[config.mk]
export PLATFORM = asap7
export DESIGN_NAME = cdc_hs_arbiter
export DESIGN_NICKNAME = d
export VERILOG_FILES = /design/src/rtl/cdc_hs_arbiter.sv
export SDC_FILE = /design/constraint.sdc
export NUM_CORES = 1
export LEC_CHECK = 0
export BUFFER_PORTS_ARGS = -buffer_cell BUFx4_ASAP7_75t_R
export CAP_MARGIN = 0
export CORE_MARGIN = 1.5
export CORE_UTILIZATION = 55
export CORNER = BC
export DETAILED_ROUTE_END_ITERATION = 8
export PLACE_DENSITY = 0.86
export SETUP_SLACK_MARGIN = 15.0
export SKIP_CTS_REPAIR_TIMING = 1
export SLEW_MARGIN = 10
export SYNTH_ARGS = -nofsm -noshare
export SYNTH_HDL_FRONTEND = slang
export SYNTH_SLANG_ARGS = --single-unit
[constraint.sdc]
# times in ps, capacitances in fF
create_clock -name src_clk -period 363 [get_ports src_clk]
set_input_delay 54.45 -clock src_clk [delete_from_list [all_inputs] [get_ports src_clk]]
set_output_delay 54.45 -clock src_clk [all_outputs]
set_load 3 [all_outputs]
[src/rtl/cdc_hs_arbiter.sv]
`default_nettype none
// ============================================================================
// Module   : cdc_hs_arbiter
// Purpose  : Round-robin arbiter/sequencer that shares one multi-bit req/rsp
//            CDC handshake channel among NUM_REQ requesters in src_clk.
//            One requester is granted per transfer. Its {id, payload} is
//            presented on hs_din and a single-cycle hs_vld_in pulse is issued.
//            The arbiter then waits for hs_rdy_out or a timeout, and finally
//            holds a guard interval so the synchronised response can return
//            to zero before the next issue.
// Ports    : src_clk, src_rstn   - clock, async active-low reset
//            req_vld/req_data    - per-requester request level and payload
//            req_ack/req_err     - one-hot completion / timeout pulses
//            tmo_limit           - WAIT-cycle limit, 0 disables timeout
//            hs_vld_in/hs_din    - issue pulse and {id, payload} to handshake
//            hs_rdy_out          - completion pulse from handshake
//            busy, grant_id      - status
// Revision : 1.0 - initial release
// ============================================================================
module cdc_hs_arbiter #(
  parameter int NUM_REQ    = 4,
  parameter int ID_W       = 2,
  parameter int DATA_WIDTH = 16,
  parameter int TMO_W      = 10,
  parameter int GUARD_CYC  = 8
) (
  input  logic                          src_clk,
  input  logic                          src_rstn,
  input  logic [NUM_REQ-1:0]            req_vld,
  input  logic [NUM_REQ*DATA_WIDTH-1:0] req_data,
  output logic [NUM_REQ-1:0]            req_ack,
  output logic [NUM_REQ-1:0]            req_err,
  input  logic [TMO_W-1:0]              tmo_limit,
  output logic                          hs_vld_in,
  output logic [ID_W+DATA_WIDTH-1:0]    hs_din,
  input  logic                          hs_rdy_out,
  output logic                          busy,
  output logic [ID_W-1:0]               grant_id
);

  localparam int                 c_gcnt_w     = $clog2(GUARD_CYC + 1);
  localparam logic [c_gcnt_w-1:0] c_guard_load = c_gcnt_w'(GUARD_CYC - 1);
  localparam logic [ID_W-1:0]     c_last_id    = ID_W'(NUM_REQ - 1);
  localparam logic [TMO_W-1:0]    c_tmo_max    = '1;

  typedef enum logic [1:0] {
    IDLE  = 2'd0,
    ISSUE = 2'd1,
    WAIT  = 2'd2,
    GUARD = 2'd3
  } state_t;

  // --------------------------------------------------------------------------
  // State
  // --------------------------------------------------------------------------
  state_t                       state_q,     state_d;
  logic [ID_W-1:0]              rr_ptr_q,    rr_ptr_d;
  logic [ID_W-1:0]              grant_id_q,  grant_id_d;
  logic [ID_W+DATA_WIDTH-1:0]   hs_din_q,    hs_din_d;
  logic                         hs_vld_in_q, hs_vld_in_d;
  logic [NUM_REQ-1:0]           req_ack_q,   req_ack_d;
  logic [NUM_REQ-1:0]           req_err_q,   req_err_d;
  logic                         busy_q,      busy_d;
  logic [TMO_W-1:0]             tmo_cnt_q,   tmo_cnt_d;
  logic [c_gcnt_w-1:0]          guard_cnt_q, guard_cnt_d;

  // --------------------------------------------------------------------------
  // Per-requester payload slices and one-hot decode of the current grant
  // --------------------------------------------------------------------------
  logic [DATA_WIDTH-1:0] w_slice [NUM_REQ];
  logic [NUM_REQ-1:0]    w_grant_onehot;

  for (genvar g = 0; g < NUM_REQ; g++) begin : g_req
    assign w_slice[g]        = req_data[g*DATA_WIDTH +: DATA_WIDTH];
    assign w_grant_onehot[g] = (grant_id_q == ID_W'(g));
  end

  // --------------------------------------------------------------------------
  // Round-robin pick: first set req_vld bit at or above rr_ptr, wrapping.
  // The inner loop compares against a constant j so only real requester
  // indices are ever addressed, even when NUM_REQ is not a power of two.
  // --------------------------------------------------------------------------
  logic                  w_found;
  logic [ID_W-1:0]       w_pick;
  logic [DATA_WIDTH-1:0] w_pick_data;
  int                    w_idx;

  always_comb begin
    w_found     = 1'b0;
    w_pick      = '0;
    w_pick_data = '0;
    w_idx       = 0;
    for (int i = 0; i < NUM_REQ; i++) begin
      w_idx = int'(rr_ptr_q) + i;
      if (w_idx >= NUM_REQ) begin
        w_idx = w_idx - NUM_REQ;
      end
      for (int j = 0; j < NUM_REQ; j++) begin
        if (!w_found && (j == w_idx) && req_vld[j]) begin
          w_found     = 1'b1;
          w_pick      = ID_W'(j);
          w_pick_data = w_slice[j];
        end
      end
    end
  end

  // Timeout fires on the WAIT cycle whose count equals limit-1.
  logic w_tmo_hit;
  assign w_tmo_hit = (tmo_limit != '0) && (tmo_cnt_q == (tmo_limit - 1'b1));

  // --------------------------------------------------------------------------
  // Next-state logic
  // --------------------------------------------------------------------------
  always_comb begin
    state_d     = state_q;
    rr_ptr_d    = rr_ptr_q;
    grant_id_d  = grant_id_q;
    hs_din_d    = hs_din_q;
    tmo_cnt_d   = tmo_cnt_q;
    guard_cnt_d = guard_cnt_q;
    hs_vld_in_d = 1'b0;
    req_ack_d   = '0;
    req_err_d   = '0;

    case (state_q)
      IDLE: begin
        if (w_found) begin
          state_d    = ISSUE;
          grant_id_d = w_pick;
          hs_din_d   = {w_pick, w_pick_data};
        end
      end

      ISSUE: begin
        // Registered, so the pulse appears on the cycle after ISSUE.
        hs_vld_in_d = 1'b1;
        tmo_cnt_d   = '0;
        state_d     = WAIT;
      end

      WAIT: begin
        // Ack has priority over a coincident timeout.
        if (hs_rdy_out) begin
          req_ack_d = w_grant_onehot;
          state_d   = GUARD;
        end else if (w_tmo_hit) begin
          req_err_d = w_grant_onehot;
          state_d   = GUARD;
        end else if (tmo_cnt_q != c_tmo_max) begin
          tmo_cnt_d = tmo_cnt_q + 1'b1;
        end

        if (state_d == GUARD) begin
          guard_cnt_d = c_guard_load;
          rr_ptr_d    = (grant_id_q == c_last_id) ? '0 : grant_id_q + 1'b1;
        end
      end

      GUARD: begin
        // hs_rdy_out is deliberately ignored here: any pulse is stale.
        if (guard_cnt_q == '0) begin
          state_d = IDLE;
        end else begin
          guard_cnt_d = guard_cnt_q - 1'b1;
        end
      end

      default: begin
        state_d = IDLE;
      end
    endcase

    // Derived from the next state so the registered flag tracks state_q.
    busy_d = (state_d != IDLE);
  end

  // --------------------------------------------------------------------------
  // Registers
  // --------------------------------------------------------------------------
  always_ff @(posedge src_clk or negedge src_rstn) begin
    if (!src_rstn) begin
      state_q     <= IDLE;
      rr_ptr_q    <= '0;
      grant_id_q  <= '0;
      hs_din_q    <= '0;
      hs_vld_in_q <= 1'b0;
      req_ack_q   <= '0;
      req_err_q   <= '0;
      busy_q      <= 1'b0;
      tmo_cnt_q   <= '0;
      guard_cnt_q <= '0;
    end else begin
      state_q     <= state_d;
      rr_ptr_q    <= rr_ptr_d;
      grant_id_q  <= grant_id_d;
      hs_din_q    <= hs_din_d;
      hs_vld_in_q <= hs_vld_in_d;
      req_ack_q   <= req_ack_d;
      req_err_q   <= req_err_d;
      busy_q      <= busy_d;
      tmo_cnt_q   <= tmo_cnt_d;
      guard_cnt_q <= guard_cnt_d;
    end
  end

  assign req_ack   = req_ack_q;
  assign req_err   = req_err_q;
  assign hs_vld_in = hs_vld_in_q;
  assign hs_din    = hs_din_q;
  assign busy      = busy_q;
  assign grant_id  = grant_id_q;

endmodule
`default_nettype wire
==> results of run 1 <==
==> through the flow <==
stage | setup slack (ps) | power, mW | cells | hold WS [ps]
after floorplan | 97.48 | 0.7740 | 405 | 35.31
after global placement | 69.09 | 0.8965 | 557 | 36.64
after detailed placement | 65.99 | 0.9045 | 557 | 37.04
after CTS | 81.61 | 0.9928 | 565 | 21.07
after global routing | 73.66 | 1.027 | 565 | 16.23
final | 80.35 | 0.9932 | 565 | 13.60
==> cells in the mapped netlist (2+ instances only) <==
cell	count	area, µm²
DFFASRHQNx1	46	17.44
INVx1	53	2.318
OR3x1	26	2.274
OR4x1	16	1.633
BUFx2	19	1.385
AOI21x1	5	0.5832
OR5x1	3	0.3499
AOI211x1	2	0.3499
OA211x2	11	1.283
XOR2x2	3	0.4811
AND5x1	2	0.2333
AO21x1	11	0.9623
BUFx3	2	0.1750
BUFx6f	4	0.5832
AND2x2	12	1.050
AO22x1	12	1.575
BUFx4f	2	0.2333
OA31x2	3	0.6561
AND4x1	6	0.6124
OA21x2	22	2.245
AO32x1	13	1.516
NAND2x1	16	1.400
NOR3x1	3	0.4811
AO221x1	12	1.750
XNOR2x2	4	0.6415
NOR2x1	12	1.050
OAI21x1	9	1.050
AND3x1	14	1.225
OA22x2	3	0.4374
AO211x2	4	0.9331
OR2x2	7	0.6124
==> worst max-delay path, cell delays in order (launching register included) <==
cell	delay, ps
DFFASRHQNx1	67
OR4x1	43
OR3x1	30
OR2x2	24
OR4x1	32
NAND2x2	28
OA211x2	29
AO211x2	16
==> cell families (layout without fill, tap and decap cells) <==
logic type      count (synthesis)  after routing  synth area share [%]
flops                          46             46                 36.37
xor+xnor                        7              7                 2.342
compound gates                108            108                 28.32
other cells                     1             46               0.09124
buf+inv                        80            172                 9.793
simple gates                  118            118                 23.08
==> how the worst max path moves through the flow <==
| stage | from | endpoint | slack (ps) | cells after the start |
|---|---|---|---|---|
| 3_5_place_dp | tmo_limit[1] | guard_cnt_q[2] | 66 | 8 |
| 3_3_place_gp | tmo_limit[1] | guard_cnt_q[1] | 69 | 8 |
| 4_1_cts | tmo_cnt_q[1] | tmo_cnt_q[3] | 82 | 7 |
| 6_report | tmo_cnt_q[1] | tmo_cnt_q[3] | 80 | 7 |
| 5_1_grt | tmo_cnt_q[1] | tmo_cnt_q[3] | 74 | 7 |
| 2_1_floorplan | tmo_limit[0] | tmo_cnt_q[3] | 97 | 10 |
==> per-layer routing <==
metal,wire (µm),up-vias,global-route usage [%]
M5,122,0,5.285
M2,384,2145,19.40
M3,523,309,17.36
M1,-,1520,-
M7,0,-,0
M4,119,84,2.343
M6,0,0,0
==> flip-flops by register name, indices dropped and copies added (netlist names) <==
name         flops
grant_id         2
busy             1
req_ack          4
hs_vld_in        1
rr_ptr_q         2
guard_cnt_q      4
state_q          2
hs_din          16
req_err          4
tmo_cnt_q       10
==> power by group through the flow <==
stage | Clock, mW | Combinational, mW | Sequential [mW]
final | 0.0920 | 0.552 | 0.350
after global routing | 0.0973 | 0.575 | 0.355
after CTS | 0.0921 | 0.552 | 0.349
after detailed placement | 0 | 0.550 | 0.354
after global placement | 0 | 0.544 | 0.353
after floorplan | 0 | 0.460 | 0.314
==> final cells by class <==
type,instances,area share (%)
Tap cell,68,3.227
Clock buffer,5,0.5933
Tie cell,46,3.275
Inverter,53,3.773
Sequential cell,46,28.38
Multi-Input combinational cell,233,41.93
Clock inverter,3,0.4034
Timing Repair Buffer,111,18.41
==> results.toml, run 1 <==
[synth]
synth.avg_cell_area_um2 = 0.1332
synth_cell_types = 34
synth_seq_cells = 46
async_flop_share_pct = 100.0
syn_inst = 360
ys_seq_area_share_pct = 36.37
ys_warn_count = 1
synth_area_um2 = 47.94
ys.flop_type = "DFFASRHQNx1"

[sta]
finalSetupViolCount = 0
hold_violations = 0
finalCritPeriodShare_pct = 77.87
fin_crit_ps = 282.7
tns_ps = 0
rsz0062_at_grt = "false"
max_slew.worst_pin.slew_ps = 99.95
fmax_ghz = 3.538
skew_ps = 4.072
slew_headroom_pct = 68.76
finalMaxSlewViolations = 0

[hold_path]
hp-class = "input pin to async pin"

[worst_setup_path]
r2r_slack_ps = 80
critPathArrivalTime_ps = 315
critPathKind = "register to register"
start_kind = "register"
end_kind = "register"
cp_max_fo = 15
regToRegEndpoint = "tmo_cnt_q[3]"
rr_worst_depth = 7
r2r-start = "tmo_cnt_q[1]"
cp.required_ps = 395

[drt]
vias_per_cell = 7.182
wl_um = 1150
vias = 4058
final_antenna_net_count = 0
firstDrtPassIters = 5
wl_per_cell_um = 2.035
drtIter0Drc = 123
drc = 0

[place]
numPortBuffers = 110
postPlaceCellArea_um2 = 60.83
hpwl_um = 915.5
place_congestion = 0.5337

[final_layout]
antenna_cells = 0
nets = 577
final_util_pct = 72.06
seq_area_um2 = 17.44
multi_input_area_um2 = 25.76
synthToLayoutAreaGrowth_pct = 28.16
drive_gt1_share_pct = 38.23
fillers = 464
final_common_cell = "BUFx4"
final_cell_area_um2 = 61.44
mostFrequentLayoutCells = "BUFx4 (110), INVx1 (53), DFFASRHQNx1 (46), TIEHIx1 (46), OR3x1 (26)"

[global_route]
grt_max_degree = 47
grt.total_usage_pct = 9.022
grt_pass1_vias = 3943
grt_pass1_wl_um = 1816
overflow = 0

[power]
power_frac_comb_pct = 55.5
p_int_uw = 581.8
pwr-share-clk_pct = 9.3
vdd_drop_max_mv = 4.365
p_switching_uw = 411.4
swShare_pct = 41.42
power_leakage_nw = 31.73
p_seq_share_pct = 35.2
powerDensity_nw_per_um2 = 16170

[clock_network]
clk_latency_ps = 42
clk_pin_slew_ps = 35
clock-sinks = 46
clk_root_buffer_cell = "BUFx2"
cts_tree = "built"
cts_max_path_buffers = 2
htreeDepth = 2
cts_made_buffers = 5

[floorplanning]
initial_core_util_pct = 56.22
dieWidth_um = 12.34
die_area_um2 = 152.2
rows = 34
die_y_um = 12.34
ios = 111
core_area_um2 = 85.26

[run_status]
status = "completed"

[job]
drv_cap = 0
Note: power is estimated with default switching activity, not from simulation.
==> run 2, diff against run 1 <==
--- a/config.mk
+++ b/config.mk
@@ -5,13 +5,14 @@
 export SDC_FILE = /design/constraint.sdc
 export NUM_CORES = 1
 export LEC_CHECK = 0
+export ABC_AREA = 1
 export BUFFER_PORTS_ARGS = -buffer_cell BUFx4_ASAP7_75t_R
 export CAP_MARGIN = 0
 export CORE_MARGIN = 1.5
 export CORE_UTILIZATION = 55
 export CORNER = BC
 export DETAILED_ROUTE_END_ITERATION = 8
-export PLACE_DENSITY = 0.86
+export PLACE_DENSITY = 0.82
 export SETUP_SLACK_MARGIN = 15.0
 export SKIP_CTS_REPAIR_TIMING = 1
 export SLEW_MARGIN = 10
==> constraint.sdc (replaced) <==
# times in ps, capacitances in fF
create_clock -name src_clk -period 270 [get_ports src_clk]
set_input_delay 40.5 -clock src_clk [delete_from_list [all_inputs] [get_ports src_clk]]
set_output_delay 40.5 -clock src_clk [all_outputs]
set_load 3 [all_outputs]
==> results.toml, run 2 <==
[worst_setup_path]
end_kind = "register"
critPathArrivalTime_ps = 301
start_kind = "register"
r2r-start = "rr_ptr_q[1]"
r2r_slack_ps = 0.7
regToRegEndpoint = "hs_din[7]"
rr_worst_depth = 15
cp.required_ps = 302
cp_max_fo = 8
critPathKind = "register to register"

[final_layout]
antenna_cells = 0
final_cell_area_um2 = 99.93
largest_reg_flops = 16
mostFrequentLayoutCells = "INVx1 (126), BUFx4 (115), NAND2x1 (80)"
final_common_cell = "INVx1"
nets = 955
final_util_pct = 73.12
drive_gt1_share_pct = 35.20
synthToLayoutAreaGrowth_pct = 29.98

[global_route]
overflow = 0
m2_usage_pct = 20.10
grt_max_degree = 47
grt-busiest-layer = "M3"
use_m3_pct = 21.65
grt_pass1_wl_um = 2903
grt_pass1_vias = 6095
grt.total_usage_pct = 9.806
m4_usage_pct = 2.861

[drt]
drc = 0
wl_um = 1881
vias_per_cell = 6.736
firstDrtPassIters = 4
drtIter0Drc = 69
vias = 6473
final_antenna_net_count = 0
wl_per_cell_um = 1.957

[run_status]
status = "completed"

[clock_network]
cts_made_buffers = 5
htreeDepth = 2
clock-sinks = 46
clk_pin_slew_ps = 23
cts_max_path_buffers = 2
clk_root_buffer_cell = "BUFx4"
cts_tree = "built"
clk_latency_ps = 46

[sta]
skew_ps = 3.683
finalCritPeriodShare_pct = 99.72
slew_headroom_pct = 67.78
finalSetupViolCount = 0
whs_ps = 6.178
max_slew.worst_pin.slew_ps = 103.1
hold_violations = 0
tns_ps = 0
fmax_ghz = 3.714
fin_crit_ps = 269.3
finalMaxSlewViolations = 0
rsz0062_at_grt = "true"

[place]
numPortBuffers = 110
place_congestion = 0.5451
hpwl_um = 1487
postPlaceCellArea_um2 = 94.35

[synth]
synth_seq_cells = 46
async_flop_share_pct = 100.0
synthTopCellsByArea = "DFFASRHQNx1 (23%), NAND2x1 (9.2%), OAI21x1 (7.7%), INVx1 (7.3%), NOR2x1 (6.5%)"
ys_warn_count = 1
synth.most_common_cell = "INVx1"
synth_cell_types = 37
yosys-top-cells-count = "INVx1 (129), NAND2x1 (81), NOR2x1 (57), OAI21x1 (51), DFFASRHQNx1 (46)"
yosys.area.top_type = "DFFASRHQNx1"
synth_top_area_share_pct = 22.68
ys.flop_type = "DFFASRHQNx1"
synth.avg_cell_area_um2 = 0.1165
syn_inst = 660
ys_seq_area_share_pct = 22.68
synth_area_um2 = 76.88

[floorplanning]
core_area_um2 = 136.7
initial_core_util_pct = 56.25
dieWidth_um = 14.82
ios = 111
rows = 43
die_area_um2 = 219.7
die_y_um = 14.82

[power]
power_leakage_nw = 61.09
vdd_drop_max_mv = 7.314
powerDensity_nw_per_um2 = 23870

[job]
drv_cap = 0

[hold_path]
hp-class = "input pin to async pin"
==> run 2: cell types whose count changed in the layout (fill, tap and decap cells not counted), moves of 15 or more <==
cell	change
OR4x1	-15
INVx1	+73
OAI21x1	+43
NOR2x1	+40
BUFx3	+57
AND2x2	+23
OR3x1	-26
NAND3x1	+18
AND3x1	+16
BUFx6f	+18
AOI21x1	+28
AO21x1	+15
NAND2x1	+64
==> run 2: worst max-delay path by stage <==
stage,startpoint,to,slack (ps),cells past startpoint
after floorplan,rr_ptr_q[0],hs_din[7],9,13
after global placement,tmo_limit[2],guard_cnt_q[3],-4,14
after detailed placement,req_vld[0],hs_din[15],-7,12
after CTS,rr_ptr_q[0],hs_din[8],-8,13
after global routing,rr_ptr_q[1],hs_din[7],-7,15
final,rr_ptr_q[1],hs_din[7],0.7,15
==> run 2: routing by layer <==
layer,vias to the layer above,wire length (µm)
M1,2510,-
M2,3467,594
M3,422,1002
M4,74,215
M5,0,70
M6,0,0
M7,-,0
==> run 2: layout make-up <==
| cell class | count | area, µm² |
|---|---|---|
| inverter | 134 | 6.080 |
| fill | 704 | 36.74 |
| clock buffer | 5 | 0.5103 |
| multi-input combinational | 455 | 51.96 |
| timing repair buffer | 186 | 18.92 |
| clock inverter | 3 | 0.4957 |
| tap | 86 | 2.508 |
| sequential | 46 | 17.44 |
| tie | 46 | 2.012 |
==> run 2: cells by family (layout without fill, tap and decap cells) <==
logic type,after synthesis,in the layout,share of synthesized area [%]
and+or+nand+nor,257,257,34.46
AOI/OAI and AO/OA,181,182,28.71
buffers and inverters,159,328,10.75
DFF,46,46,22.68
xor gates and xnor gates,16,16,3.338
other,1,46,0.05689
==> run 2: where the power goes <==
| group | switching (mW) | internal, mW |
|---|---|---|
| registers | 0.0789 | 0.348 |
| logic | 0.989 | 0.815 |
| clock network | 0.101 | 0.0533 |
| total | 1.17 | 1.22 |
==> run 2: worst max-delay path, cell delays in order, from the launching register on <==
cell	delay, ps
DFFASRHQNx1	45
BUFx6f	19
NOR2x2	13
NAND2x2	12
NAND2x1	14
NOR2x1	13
NAND2x2	13
NOR3x2	13
OAI21x1	12
NAND2x2	15
NOR2x2	18
NAND2x2	12
BUFx6f	18
OAI22x1	13
NOR2x1	10
AOI21x1	9
==> run 2: per-stage QoR <==
stage          worst slack, ps  power (mW)  std cells
6_report                0.7455       2.386        961
5_1_grt                 -6.972       2.469        961
4_1_cts                 -7.683       2.221        921
3_5_place_dp            -6.808       2.069        913
3_3_place_gp            -3.932       2.041        913
2_1_floorplan            8.931       1.710        705
==> run 3, diff against run 2 <==
--- a/config.mk
+++ b/config.mk
@@ -8,11 +8,12 @@
 export ABC_AREA = 1
 export BUFFER_PORTS_ARGS = -buffer_cell BUFx4_ASAP7_75t_R
 export CAP_MARGIN = 0
-export CORE_MARGIN = 1.5
+export CORE_MARGIN = 1
 export CORE_UTILIZATION = 55
 export CORNER = BC
 export DETAILED_ROUTE_END_ITERATION = 8
 export PLACE_DENSITY = 0.82
+export RECOVER_POWER = 50
 export SETUP_SLACK_MARGIN = 15.0
 export SKIP_CTS_REPAIR_TIMING = 1
 export SLEW_MARGIN = 10
==> results.toml, run 3 (same netlist as run 2, synthesis figures left out) <==
[final_layout]
mostFrequentLayoutCells = "INVx1 (127), BUFx4 (114), NAND2x1 (70)"
drive_gt1_share_pct = 36.34
antenna_cells = 0
instances_no_fill = 961
synthToLayoutAreaGrowth_pct = 30.65
nets = 955
final_common_cell = "INVx1"
final_cell_area_um2 = 100.4
largest_reg_flops = 16

[drt]
final_antenna_net_count = 0
wl_per_cell_um = 1.920
m2Wirelength_um = 583
wl_um = 1845
firstDrtPassIters = 3
vias_per_cell = 6.776
drc = 0
top_layer = "M6"
dr_wl_m3_um = 970
vias = 6512
drtIter0Drc = 129
wl_m4_um = 213

[worst_setup_path]
cp_max_fo = 8
cp-startpoint = "rr_ptr_q[0]"
end_kind = "register"
r2r_slack_ps = 4
regToRegEndpoint = "hs_din[7]"
endpoint = "hs_din[7]"
r2r-start = "rr_ptr_q[0]"
rr_worst_depth = 15
start_kind = "register"
cp.required_ps = 302
critPathKind = "register to register"
critPathArrivalTime_ps = 298

[power]
power_leakage_nw = 61.79
vdd_drop_max_mv = 6.991
powerDensity_nw_per_um2 = 23990

[sta]
fin_crit_ps = 266.2
finalCritPeriodShare_pct = 98.58
rsz0062_at_grt = "true"
fmax_ghz = 3.757
finalMaxSlewViolations = 0
max_slew.worst_pin.slew_ps = 171.9
hold_violations = 0
skew_ps = 4.301
finalSetupViolCount = 0
slew_headroom_pct = 46.27

[job]
drv_cap = 0

[floorplanning]
die_area_um2 = 191.0
initial_core_util_pct = 56.25
rows = 43
die_y_um = 13.82
ios = 111
core_area_um2 = 136.7
dieWidth_um = 13.82

[global_route]
grt.total_usage_pct = 11.16
overflow = 0
grt_pass1_wl_um = 2809
grt_pass1_vias = 6034
grt_max_degree = 47

[clock_network]
cts_made_buffers = 5
cts_max_path_buffers = 2
clk_pin_slew_ps = 24
clock-sinks = 46
clk_latency_ps = 46
htreeDepth = 2
clk_root_buffer_cell = "BUFx4"
cts_tree = "built"

[hold_path]
min-delay-start = "req_data[60]"
hp-class = "input pin to register"

[place]
dp.cells = 914
place_congestion = 0.5585
hpwl_um = 1423
postPlaceCellArea_um2 = 94.49
numPortBuffers = 110

[run_status]
status = "completed"
run 3: cell type report:
cell class / instances / area (µm²)
inverters: 134 / 6.065
clock inverters: 3 / 0.4957
multi-input cells: 454 / 52.39
fillers: 693 / 36.23
well taps: 86 / 2.508
repair buffers: 187 / 19.03
tie cells: 46 / 2.012
clock buffers: 5 / 0.5103
flip-flops and latches: 46 / 17.44
run 3: critical path, stage by stage, from the launching register on:
cell,delay (ps)
DFFASRHQNx1,45
BUFx6f,19
BUFx6f,14
NOR2x2,9
INVx3,7
OAI21x1,16
BUFx3,19
NOR3x2,12
OAI21x1,12
NAND2x2,14
NOR2x2,17
NAND2x2,12
BUFx6f,17
OAI22x1,13
NOR2x1,10
AOI21x1,9
run 3: routing by layer:
| layer | track usage [%] | vias up |
|---|---|---|
| M1 | - | 2507 |
| M2 | 23.64 | 3458 |
| M3 | 24.04 | 470 |
| M4 | 3.257 | 75 |
| M5 | 3.205 | 2 |
| M6 | 0 | 0 |
| M7 | 0 | - |
run 3: per-stage QoR:
stage	power, mW	setup TNS, ps	hold WS (ps)	utilization [%]	setup WS [ps]
after floorplan	1.710	0	23.60	-	8.931
after global placement	2.047	-11.16	37.27	69.14	-3.713
after detailed placement	2.075	-96.17	38.20	69.14	-8.817
after CTS	2.226	-83.04	6.759	69.87	-8.890
after global routing	2.496	-41.39	12.58	73.49	-4.621
final	2.410	0	13.73	73.49	3.835
run 3: worst min-delay path by stage:
stage	to	slack, ps	depth (start not counted)
floorplan	busy	24	0
global placement	guard_cnt_q[3]	37	1
detailed placement	guard_cnt_q[3]	38	1
CTS	hs_din[11]	7	1
global route	hs_din[12]	13	3
finish	hs_din[12]	14	3
run 3: power breakdown:
group          internal (mW)  leakage (nW)  switching (mW)  total, mW
Sequential             0.348          5.15          0.0790      0.427
Clock                 0.0533         0.605          0.0989      0.152
Combinational          0.825          56.0            1.01       1.83
